[src/rtl/wb_stage_pkg.sv]
// Shared encodings for the writeback stage: writeback-source select codes
// and load funct3 codes.
package wb_stage_pkg;

  localparam logic [1:0] WB_ALU  = 2'b00;
  localparam logic [1:0] WB_LOAD = 2'b01;
  localparam logic [1:0] WB_PC4  = 2'b10;
  localparam logic [1:0] WB_IMM  = 2'b11;

  localparam logic [2:0] LD_B  = 3'b000;
  localparam logic [2:0] LD_H  = 3'b001;
  localparam logic [2:0] LD_W  = 3'b010;
  localparam logic [2:0] LD_BU = 3'b100;
  localparam logic [2:0] LD_HU = 3'b101;

endpackage

[src/rtl/wb_stage_load_ext.sv]
// Picks the byte/half lane out of an aligned load word and sign- or
// zero-extends it; unknown funct3 codes fall back to the full word.
module load_ext
  import wb_stage_pkg::*;
#(
  parameter int XLEN = 32
) (
  input  logic [XLEN-1:0] raw,
  input  logic [1:0]      ofs,
  input  logic [2:0]      ld_type,
  output logic [XLEN-1:0] ext
);

  logic [7:0]  byte_v;
  logic [15:0] half_v;

  always_comb begin
    byte_v = 8'h00;
    case (ofs)
      2'd0:    byte_v = raw[7:0];
      2'd1:    byte_v = raw[15:8];
      2'd2:    byte_v = raw[23:16];
      default: byte_v = raw[31:24];
    endcase
    // Halfword lane is chosen by bit 1 only; a misaligned bit 0 is ignored.
    half_v = ofs[1] ? raw[31:16] : raw[15:0];

    case (ld_type)
      LD_B:    ext = {{(XLEN-8){byte_v[7]}}, byte_v};
      LD_BU:   ext = {{(XLEN-8){1'b0}}, byte_v};
      LD_H:    ext = {{(XLEN-16){half_v[15]}}, half_v};
      LD_HU:   ext = {{(XLEN-16){1'b0}}, half_v};
      default: ext = raw;
    endcase
  end

endmodule

[src/rtl/wb_stage.sv]
// Writeback stage: MEM/WB register, writeback mux, once-only commit under
// stall, register-file write port, ID bypass, trace port and instret.
module wb_stage
  import wb_stage_pkg::*;
#(
  parameter int XLEN  = 32,
  parameter int CNT_W = 64
) (
  input  logic             clk,
  input  logic             rst_n,
  input  logic             stall_i,
  input  logic             flush_i,
  input  logic             mem_valid_i,
  input  logic [XLEN-1:0]  mem_pc_i,
  input  logic [4:0]       mem_rd_i,
  input  logic             mem_rf_we_i,
  input  logic [1:0]       mem_wb_sel_i,
  input  logic [XLEN-1:0]  mem_alu_i,
  input  logic [XLEN-1:0]  mem_load_i,
  input  logic [2:0]       mem_ld_type_i,
  input  logic [XLEN-1:0]  mem_imm_i,
  output logic             we_reg,
  output logic [4:0]       wr,
  output logic [XLEN-1:0]  wd,
  output logic             fwd_valid_o,
  output logic [4:0]       fwd_rd_o,
  output logic [XLEN-1:0]  fwd_data_o,
  output logic             debug_wb_have_inst,
  output logic [XLEN-1:0]  debug_wb_pc,
  output logic             debug_wb_ena,
  output logic [4:0]       debug_wb_reg,
  output logic [XLEN-1:0]  debug_wb_value,
  output logic [CNT_W-1:0] instret_o
);

  // Flow control: flush_i beats stall_i; stall_i holds every field. The
  // done bit remembers that the held instruction already committed so a
  // multi-cycle stall retires it exactly once.
  logic             valid_q;
  logic             done_q;
  logic [XLEN-1:0]  pc_q;
  logic [4:0]       rd_q;
  logic             rf_we_q;
  logic [1:0]       wb_sel_q;
  logic [XLEN-1:0]  alu_q;
  logic [XLEN-1:0]  load_q;
  logic [2:0]       ld_type_q;
  logic [XLEN-1:0]  imm_q;
  logic [CNT_W-1:0] instret_q;

  logic             commit;
  logic [XLEN-1:0]  load_val;
  logic [XLEN-1:0]  wb_val;

  assign commit = valid_q & ~done_q;

  always_ff @(posedge clk or negedge rst_n) begin
    if (!rst_n) begin
      valid_q   <= 1'b0;
      done_q    <= 1'b0;
      pc_q      <= '0;
      rd_q      <= '0;
      rf_we_q   <= 1'b0;
      wb_sel_q  <= '0;
      alu_q     <= '0;
      load_q    <= '0;
      ld_type_q <= '0;
      imm_q     <= '0;
    end else if (flush_i) begin
      valid_q <= 1'b0;
      done_q  <= 1'b0;
    end else if (stall_i) begin
      if (commit) done_q <= 1'b1;
    end else begin
      valid_q   <= mem_valid_i;
      done_q    <= 1'b0;
      pc_q      <= mem_pc_i;
      rd_q      <= mem_rd_i;
      rf_we_q   <= mem_rf_we_i;
      wb_sel_q  <= mem_wb_sel_i;
      alu_q     <= mem_alu_i;
      load_q    <= mem_load_i;
      ld_type_q <= mem_ld_type_i;
      imm_q     <= mem_imm_i;
    end
  end

  always_ff @(posedge clk or negedge rst_n) begin
    if (!rst_n)      instret_q <= '0;
    else if (commit) instret_q <= instret_q + CNT_W'(1);
  end

  load_ext #(.XLEN(XLEN)) u_load_ext (
    .raw     (load_q),
    .ofs     (alu_q[1:0]),
    .ld_type (ld_type_q),
    .ext     (load_val)
  );

  always_comb begin
    wb_val = alu_q;
    case (wb_sel_q)
      WB_ALU:  wb_val = alu_q;
      WB_LOAD: wb_val = load_val;
      WB_PC4:  wb_val = pc_q + XLEN'(4);
      default: wb_val = imm_q;
    endcase
  end

  assign we_reg             = commit & rf_we_q & (rd_q != 5'd0);
  assign wr                 = rd_q;
  assign wd                 = wb_val;
  assign fwd_valid_o        = we_reg;
  assign fwd_rd_o           = rd_q;
  assign fwd_data_o         = wb_val;
  assign debug_wb_have_inst = commit;
  assign debug_wb_pc        = pc_q;
  assign debug_wb_ena       = we_reg;
  assign debug_wb_reg       = rd_q;
  assign debug_wb_value     = wb_val;
  assign instret_o          = instret_q;

endmodule
[config.mk]
export PLATFORM = ihp-sg13g2
export DESIGN_NAME = wb_stage
export DESIGN_NICKNAME = d
export VERILOG_FILES = /design/src/rtl/wb_stage_pkg.sv /design/src/rtl/wb_stage_load_ext.sv /design/src/rtl/wb_stage.sv
export SDC_FILE = /design/constraint.sdc
export NUM_CORES = 1
export LEC_CHECK = 0
export ABC_AREA = 1
export BUFFER_PORTS_ARGS = -buffer_cell sg13g2_buf_2
export CAP_MARGIN = 20
export CORE_ASPECT_RATIO = 1.5
export CORE_UTILIZATION = 57
export CTS_CLUSTER_SIZE = 6
export DETAILED_ROUTE_END_ITERATION = 12
export PLACE_DENSITY = 0.88
export REMOVE_ABC_BUFFERS = 1
export SLEW_MARGIN = 40
export SYNTH_ARGS = -nofsm -noshare
export SYNTH_HDL_FRONTEND = slang
export SYNTH_HIERARCHICAL = 1
export SYNTH_SLANG_ARGS = --single-unit
[constraint.sdc]
create_clock -name clk -period 5.01 [get_ports clk]
set_input_delay 0.2505 -clock clk [delete_from_list [all_inputs] [get_ports clk]]
set_output_delay 0.2505 -clock clk [all_outputs]
set_load 0.005 [all_outputs]
**Word level (Yosys, flattened, before mapping)**

Index checks and enable logic that the tools add are counted.

- $add $sub $neg: 2
- Eq/ne operators: 9
- Multiplexer cells: 9
- Bitwise logic cells: 6
- Reduce and logical (&&, ||, !) cells: 5

Operators with widths:

| kind | number |
|---|---|
| 32-bit one-hot mux with 4 select lines | 1 |
| 32-bit one-hot mux with 3 select lines | 1 |
| 64-bit by 1-bit adder with 64-bit output (second input constant) | 1 |
| 32-bit by 3-bit adder with 32-bit output (second input constant) | 1 |
| 8-bit one-hot mux with 3 select lines | 1 |
| 16-bit two-way mux | 1 |
| 3-bit equality test (second input constant) | 2 |
| 1-bit two-way mux | 5 |
| 5-bit nonzero test | 1 |
| 2-bit by 1-bit equality test with 1-bit output (second input constant) | 2 |
| 2-bit equality test (second input constant) | 2 |
| 2-bit zero test | 2 |
| 1-bit AND | 3 |
| 3-bit by 1-bit equality test with 1-bit output (second input constant) | 1 |
| 3-bit zero test | 1 |
| 3-bit by 1-bit inequality test with 1-bit output (second input constant) | 1 |
| 1-bit inverter | 3 |
| 2-bit by 1-bit inequality test with 1-bit output (second input constant) | 1 |
| 2-bit AND reduction | 1 |

- Register bits after elaboration: 205
- Bits of input ports: 144
- Output and inout port bits: 211
- Logic and storage cells: 42

**Longest topological paths before layout**

Gate-level depths: netlist of run 1.

- Depth in word-level cells: 5
- Depth in mapped cells: 17
- Mapped depth without buffers: 16

**By module**

The synthesis of run 1 kept the hierarchy.

Modules (own cells, without submodules):

| module | times used | cells each | area an instance (µm²) | seq. area each (µm²) |
|---|---|---|---|---|
| wb_stage | 1 | 968 | 17644.8 | 10042.7 |
| load_ext | 1 | 165 | 1375.1 | 0.0 |

**Least setup slack after synthesis of run 1**

No wires, ideal clock.

- Kind: register to output
- From: reg pc_q[3], in the netlist debug_wb_pc[3]
- To: out fwd_data_o[31]
- Arrival time: 2.150 ns
- Required time: 4.760 ns
- Path slack: 2.609 ns
- Cell stages (with the launch flop): 18
- Path buffers: 1
- Cell sequence: dfrbpq_1 -> nand2_2 -> nor3_2 -> nand4_1 -> nor3_2 -> nand4_1 -> nor3_2 -> nand4_1 -> nor3_2 -> nand3_1 -> nor3_2 -> nand3_1 -> nor3_1 -> nand2_1 -> nand2_1 -> nand3_1 -> nand2_1 -> buf_1

- Word-level cells in the longest chain between the ends: 2

Ends and longest elaborated chain:

| what | RTL line | source |
|---|---|---|
| start, declared | wb_stage.sv:41 | `logic [XLEN-1:0] pc_q;` |
| start signal, assigned | wb_stage.sv:77 | `pc_q <= mem_pc_i;` |
| 32-bit by 3-bit adder with 32-bit output | wb_stage.sv:105 | `WB_PC4: wb_val = pc_q + XLEN'(4);` |
| 32-bit one-hot mux with 3 select lines | wb_stage.sv:102 | `case (wb_sel_q)` |
| end, declared | wb_stage.sv:27 | `output logic [XLEN-1:0] fwd_data_o,` |

Every way passes these cells.

**Worst setup path after layout of run 1**

- From: reg pc_q[3], in the netlist debug_wb_pc[3]
- To: out wd[29]

- Word-level cells in the longest chain between the ends: 2

Ends and longest elaborated chain:

| what | RTL line | source |
|---|---|---|
| 32-bit by 3-bit adder with 32-bit output | wb_stage.sv:105 |  |
| 32-bit one-hot mux with 3 select lines | wb_stage.sv:102 |  |
| end, declared | wb_stage.sv:24 | `output logic [XLEN-1:0] wd,` |

Every way passes these cells.

==> metrics.txt, run 1 <==
Final period util=74.71%; antenna violations before repair=0; CP Launch Type=flop; initial core utilization=58.30%; FF-to-FF path depth=16; max-slew violations=0; HP Class=primary input to flop; global-route wire length before repair=69,540 um; DRC=0; Yosys Warn Count=4; placement row count=58; fillers=1,314; Worst Path Required=4760 ps; CTS Buf Count=44; Crit Path Max Fanout=4; Bufs and invs on worst path=1; GPL Wtd Cong=0.5714; fmax=267.2 MHz; reg-to-reg critical path endpoint=instret_o[56]$_DFFE_PN0P_; Max-Cap Viols=0; Vias/cell=6.153; ys flop type=dfrbpq_1; DIE WIDTH=184.2 um; CTS root buf=buf_8; # resized after CTS=0; Buffers on Ports=354; slowest library cell on the worst path=nand4_1; post-synth top area share=52.80%; tapcell count=0; top post-synthesis cells by area=dfrbpq_1 53%, mux2_1 11%, nand2_1 8.6%; clock buffer depth=3; synthesized cell area=19,020 um^2; cell count after synthesis=1,133; TNS Setup=0 ps; Worst-path clk slew=20 ps; Final min period=3743 ps; final WL=47,070 um; Stages on worst setup path=17; Detail Placement HPWL=37,550 um; synth cell count leaders=226 x nand2_1, 205 x dfrbpq_1, 120 x mux2_1, 110 x buf_1, 98 x inv_1; Placeable Area=32,620 um^2; Largest register FFs=64; ratio of cells with drive above 1 in the final layout=27.33%; FF+latch count, synth=205; Layout area overhead=26.30%; Max IR drop VDD=3012 uV; TritonCTS clock tree=done; largest net degree at the start of global routing=9; ANT cells=0; cts-stage hold buffer count=0; worst hold start=mem_pc_i[12]; Final Net Count=1,650; pre-CTS setup slack=1668 ps; setup slack, reg-to-reg=2290 ps; worst-skew pair later-pin latency=290 ps; CP Cell Sequence=nand2_2, nor3_2, nand4_1, nor3_2, nand4_1, nor3_2, nand4_1, nor3_2, nand3_1, nor3_2, nand3_1, nor2_2, nand2_1, nand2b_1, nand3_1, nand2_1, buf_2; endpoint type of the worst setup path=output port; top-count cell post-synth=nand2_1; most area-hungry cell type in the Yosys netlist=dfrbpq_1; final hold vios=0; Detailed Routing Iterations Pass 1=5; Max stage delay on crit path=390 ps; CP top delay family=simple AND/OR/NAND/NOR gates; post-synthesis cell type count=29; detailed-route via count=9,297; design area=24,020 um^2; die area=47,640 um^2; RSZ-0062 raised after global routing=false; Placement Cell Area=21,980 um^2; Final Hold Slack=121.3 ps; final worst slack=1267 ps; PwrDens=211.4 nW/um^2; ANT nets after route=0; max-fanout violation count=0; hold endpoint=debug_wb_pc[12]$_DFFE_PN0P_; Mapped Avg Cell Area=16.79 um^2; critical path class=flop to output port; GRT overflow=0; hold-critical path depth=3; Fin Clk Skew=3.736 ps; status=finished, final reports clean; Rel. slew slack=80.96%; Finished Layout Cells=1,511; Die Span Y=258.7 um; CTS sink cnt=205; Inst Count DP=1,460; reg2reg start=instret_o[1]$_DFFE_PN0P_; vias in the first global route=9,221; Starting DRT DRC Count=665; IO Pins=355; post-CTS setup buffer count=0; DR WL/cell=31.15 um; sequential-to-total area share from yosys stat=52.80%; final setup violation count=0; Worst EP arrival=3490 ps; Worst Tran Pin Value=477.3 ps; Crit path top cell by count=nor3_2; H-tree depth=3; GRT Total Usage=12.87%; Static Leakage=749.2 nW
-- layer usage --
layer   up-vias  share of wire, %  GRT usage [%]  wire (um)
Metal5        -             0.021              0         10
Metal4        4               5.4         0.4420       2550
Metal3      401                42          18.34      19560
Metal2     4293                53          34.52      24940
Metal1     4599                 -              -          -
-- worst max-delay path by stage --
stage,from,endpoint,slack [ps]
finish,debug_wb_pc[3]$_DFFE_PN0P_,wd[29],1270
global route,debug_wb_pc[3]$_DFFE_PN0P_,fwd_data_o[31],870
CTS,debug_wb_pc[3]$_DFFE_PN0P_,wd[29],1270
detailed placement,debug_wb_pc[3]$_DFFE_PN0P_,fwd_data_o[31],1670
global placement,debug_wb_pc[3]$_DFFE_PN0P_,debug_wb_value[31],1840
floorplan,stall_i,alu_q[0]$_DFFE_PN0P_,-310
-- report_power, final --
group | internal, mW | switching (mW)
registers | 2.42 | 0.0908
clock network | 1.29 | 0.549
logic | 0.357 | 0.375
-- cells by family after synthesis --
family	after synthesis	share of synthesized area, %
AO/OA/AOI/OAI	79	4.032
XOR/XNOR	56	4.274
buffers and inverters	217	7.641
flip-flops	205	52.80
multiplexers	120	11.45
AND/OR/NAND/NOR	456	19.80
-- cells in the final DEF, fill, tap and decap left out, types with 5 or more instances in the layout --
cell type  netlist  final
buf_8            1      9
nand3_1         74     74
inv_1           98     99
xnor2_1         42     42
mux2_1         120    120
and2_1           6      6
nor3_1          15     15
o21ai_1         45     45
a22oi_1         14     14
buf_16           0     40
nor2b_1         18     18
a21oi_1         15     15
dfrbpq_1       205    205
nand2_1        226    226
buf_1          110     91
nand2b_1        12     12
xor2_1          14     14
nor4_1           6      6
buf_2            2    354
nor3_2           5      5
nor2_1          51     51
nand4_1         36     36
-- area by class of cell --
cell class	count	area [um^2]	share of cell area, %
clock buffer	49	2027	8.437
clock inverter	2	16.33	0.06798
inverter	99	540.7	2.251
multi-input combinational	711	7524	31.32
sequential	205	10040	41.81
timing repair buffer	445	3872	16.12
-- worst reg2reg max path: cells and delay by family, from the launching register on --
| kind | cells | stage delay [ps] |
|---|---|---|
| buf+inv | 2 | 110 |
| simple gates | 13 | 2170 |
| xor+xnor | 1 | 120 |
| flops | 1 | 200 |
-- metrics by stage --
step           util (%)  power (mW)
2_1_floorplan         -       2.876
3_3_place_gp      67.37       3.217
3_5_place_dp      67.37       3.240
4_1_cts           73.64       5.082
5_1_grt           73.64       5.229
6_report          73.64       5.078
Power figures use the tool's default switching activity.
==> inputs of run 2 (changes only) <==
ABC_AREA = 0   (was 1)
CORE_UTILIZATION = 48   (was 57)
PLACE_DENSITY = 0.79   (was 0.88)
clock period = 3.3 ns   (was 5.01 ns; I/O delays follow)
==> run 2 against run 1 <==
Effect of this change:
- global-route usage shrank 2.5 points
- critical path depth shrank 6
- clock-buffer cell count is the same
- worst hold slack lost 85 ps
- final cell count shrank 12%
- sequential power grew 53%
- register-to-register slack lost 970 ps
- flip-flop and latch count is the same
==> metrics.txt, run 2 <==
max-slew violations=0 (unchanged); post-CTS setup buffer count=0 (unchanged); vias in the first global route=8,657 (-6.1%); GRT Total Usage=10.41% (-2.5 points); sw frac=20.04% (+0.055 points); Sequential Area=10,040 um^2 (unchanged); Fin Clk Skew=3.908 ps (+0.1720 ps); synth cell count leaders=205 x dfrbpq_1, 160 x mux2_1, 116 x buf_1, 59 x xnor2_1, 52 x nand2_1; global routing usage on Metal3=16.01% (-2.3 points); Worst EP arrival=2170 ps (-1320 ps); Final Hold Slack=36.12 ps (-85.14 ps); Final min period=2334 ps; detailed-route via count=8,269 (-11%); CTS sink cnt=205 (unchanged); TritonCTS clock tree=done; Yosys Warn Count=4 (unchanged); Mapped Avg Cell Area=20.24 um^2 (+21%); Inst Count DP=1,271 (-13%); synthesized cell area=19,470 um^2 (+2.3%); status=finished, final reports clean; GRT overflow=0 (unchanged); Detail Placement HPWL=37,710 um (+0.41%); post-synth top area share=51.59% (-1.2 points); Metal3 wire length=20,290 um (+3.7%); largest net degree at the start of global routing=9 (unchanged); Detailed Routing Iterations Pass 1=4 (-1); CTS Buf Count=44 (unchanged); post-synthesis simple-gate area fraction=12.08% (-7.7 points); post-synthesis mux area share=18.24% (+6.8 points); Vias/cell=6.250 (+1.6%); Worst-path clk slew=20 ps (about the same); DRC=0 (unchanged); CP Launch Type=flop; Static Leakage=1179 nW (+57%); critical path class=flop to output port; Int Power=6.306 mW (+55%); pre-CTS setup slack=1311 ps (-356.1 ps); Finished Layout Cells=1,323 (-12%); Comb power frac=15.8% (+1.4 points); ANT nets after route=0 (unchanged); antenna violations before repair=0 (unchanged); Max IR drop VDD=6718 uV (+120%); cell count after synthesis=962 (-15%); setup slack, reg-to-reg=1320 ps (-970 ps); DIE WIDTH=199.4 um (+8.3%); placement row count=64 (+10%); XOR/XNOR Fraction of Synth Area=6.562% (+2.3 points); post-synthesis compound-gate area fraction=4.691% (+0.66 points); final WL=45,780 um (-2.7%); Layout Utilization=60.99% (-13 points); worst-skew pair later-pin latency=290 ps (about the same); area of the multi-input gates=8094 um^2 (+7.6%); final setup violation count=0 (unchanged); Metal2 Wirelength=24,260 um (-2.7%); HP Class=primary input to flop; tapcell count=0 (unchanged); Final period util=70.74%; Worst Setup SP=alu_q[0]$_DFFE_PN0P_; clock network fraction of design power=35.4% (-0.8 points); RSZ-0062 raised after global routing=false; sequential-to-total area share from yosys stat=51.59% (-1.2 points); initial core utilization=49.02% (-9.3 points); ratio of cells with drive above 1 in the final layout=32.58% (+5.2 points); Buffers on Ports=354 (unchanged); Die Span Y=281.6 um (+8.9%); most common cell after layout, fill and taps aside=buf_2; Placeable Area=39,710 um^2 (+22%); final worst slack=965.7 ps (-301.4 ps); Starting DRT DRC Count=446 (-33%); reg2reg start=instret_o[18]$_DFFE_PN0P_; die area=56,170 um^2 (+18%); Metal4 Use GR=0.1220% (-0.32 points); design area=24,220 um^2 (+0.83%); top post-synthesis cells by area=dfrbpq_1 52%, mux2_1 15%, xnor2_1 4.4%; top-count cell post-synth=dfrbpq_1; Tot Pwr=7.888 mW (+55%); final hold vios=0 (unchanged); most frequent cells in the layout=359 x buf_2, 205 x dfrbpq_1, 160 x mux2_1, 85 x buf_1, 59 x xnor2_1; Max-Cap Viols=0 (unchanged); FF+latch count, synth=205 (unchanged); endpoint type of the worst setup path=output port; ys flop type=dfrbpq_1; Worst Tran Pin Value=553.2 ps (+75.88 ps); worst hold start=mem_pc_i[23]; H-tree depth=3 (unchanged); fmax=428.4 MHz; Metal2 Use GR=26.39% (-8.1 points); post-synthesis cell type count=37 (+28%); Layout area overhead=24.43%; GR peak layer=Metal2; max-fanout violation count=0 (unchanged); most area-hungry cell type in the Yosys netlist=dfrbpq_1; Net Switching=1.581 mW (+56%); Worst Path Required=3130 ps (-1630 ps); Flop pwr share=48.8% (-0.6 points); TNS Setup=0 ps (unchanged); DR WL/cell=34.60 um (+11%); ANT cells=0 (unchanged); fillers=1,885 (+43%); Rel. slew slack=77.94% (-3.0 points); Largest register FFs=64 (unchanged); CTS root buf=buf_8; GPL Wtd Cong=0.5763 (+0.86%); Placement Cell Area=22,160 um^2 (+0.83%); global-route wire length before repair=66,970 um (-3.7%); WL Metal4=1226 um (-52%); Final Net Count=1,462 (-11%); PwrDens=325.6 nW/um^2 (+54%); IO Pins=355 (unchanged); Crit Path Max Fanout=8 (+4); clock buffer depth=3 (unchanged); largest family of logic cells by synthesized area=multiplexers
## run 2: cells by family after synthesis
logic type,count (synthesis)
compound gates,88
buf+inv,159
xor+xnor,88
flops,205
mux,177
simple gates,245
## run 2: cell type report
class	instances	area share (%)
Clock buffer	49	8.367
Clock inverter	2	0.06742
Inverter	23	0.5693
Sequential cell	205	41.46
Multi-Input combinational cell	598	33.42
Timing Repair Buffer	446	16.12
## run 2: power by group through the flow
stage          sequential [mW]  clock, mW  combinational, mW
2_1_floorplan             3.84          0              0.677
4_1_cts                   3.85       2.81               1.25
5_1_grt                   3.88       2.92               1.35
3_3_place_gp              3.86          0               1.23
6_report                  3.85       2.79               1.25
3_5_place_dp              3.87          0               1.24
## run 2: worst paths after layout
path	end	cells past startpoint
worst max-delay path	debug_wb_value[17]	11
worst min-delay path	debug_wb_pc[23]$_DFFE_PN0P_	3
worst max register to register	instret_o[63]$_DFFE_PN0P_	6
worst min register to register	instret_o[63]$_DFFE_PN0P_	1
max in group asynchronous	imm_q[17]$_DFFE_PN0P_	6
min in group asynchronous	load_q[10]$_DFFE_PN0P_	1
## run 2: timing repair
item,in CTS,in global routing
endpoints found under the setup margin,0,0
endpoints found under the hold margin,2,0
gates resized for setup,0,0
hold buffers,1,0
## run 2: worst max-delay path: stages, from the launching register on
cell      delay [ps]
dfrbpq_1         250
buf_1            210
mux2_1           200
mux2_1           130
nand3b_1         120
buf_1            190
buf_1            220
o21ai_1           90
mux2_1           130
a22oi_1           90
o21ai_1          110
buf_2            110
## run 2: routing by layer
metal / vias up / share of wire [%]
Metal1: 4209 / -
Metal3: 171 / 44
Metal4: 0 / 2.7
Metal2: 3889 / 53
Metal5: - / 0
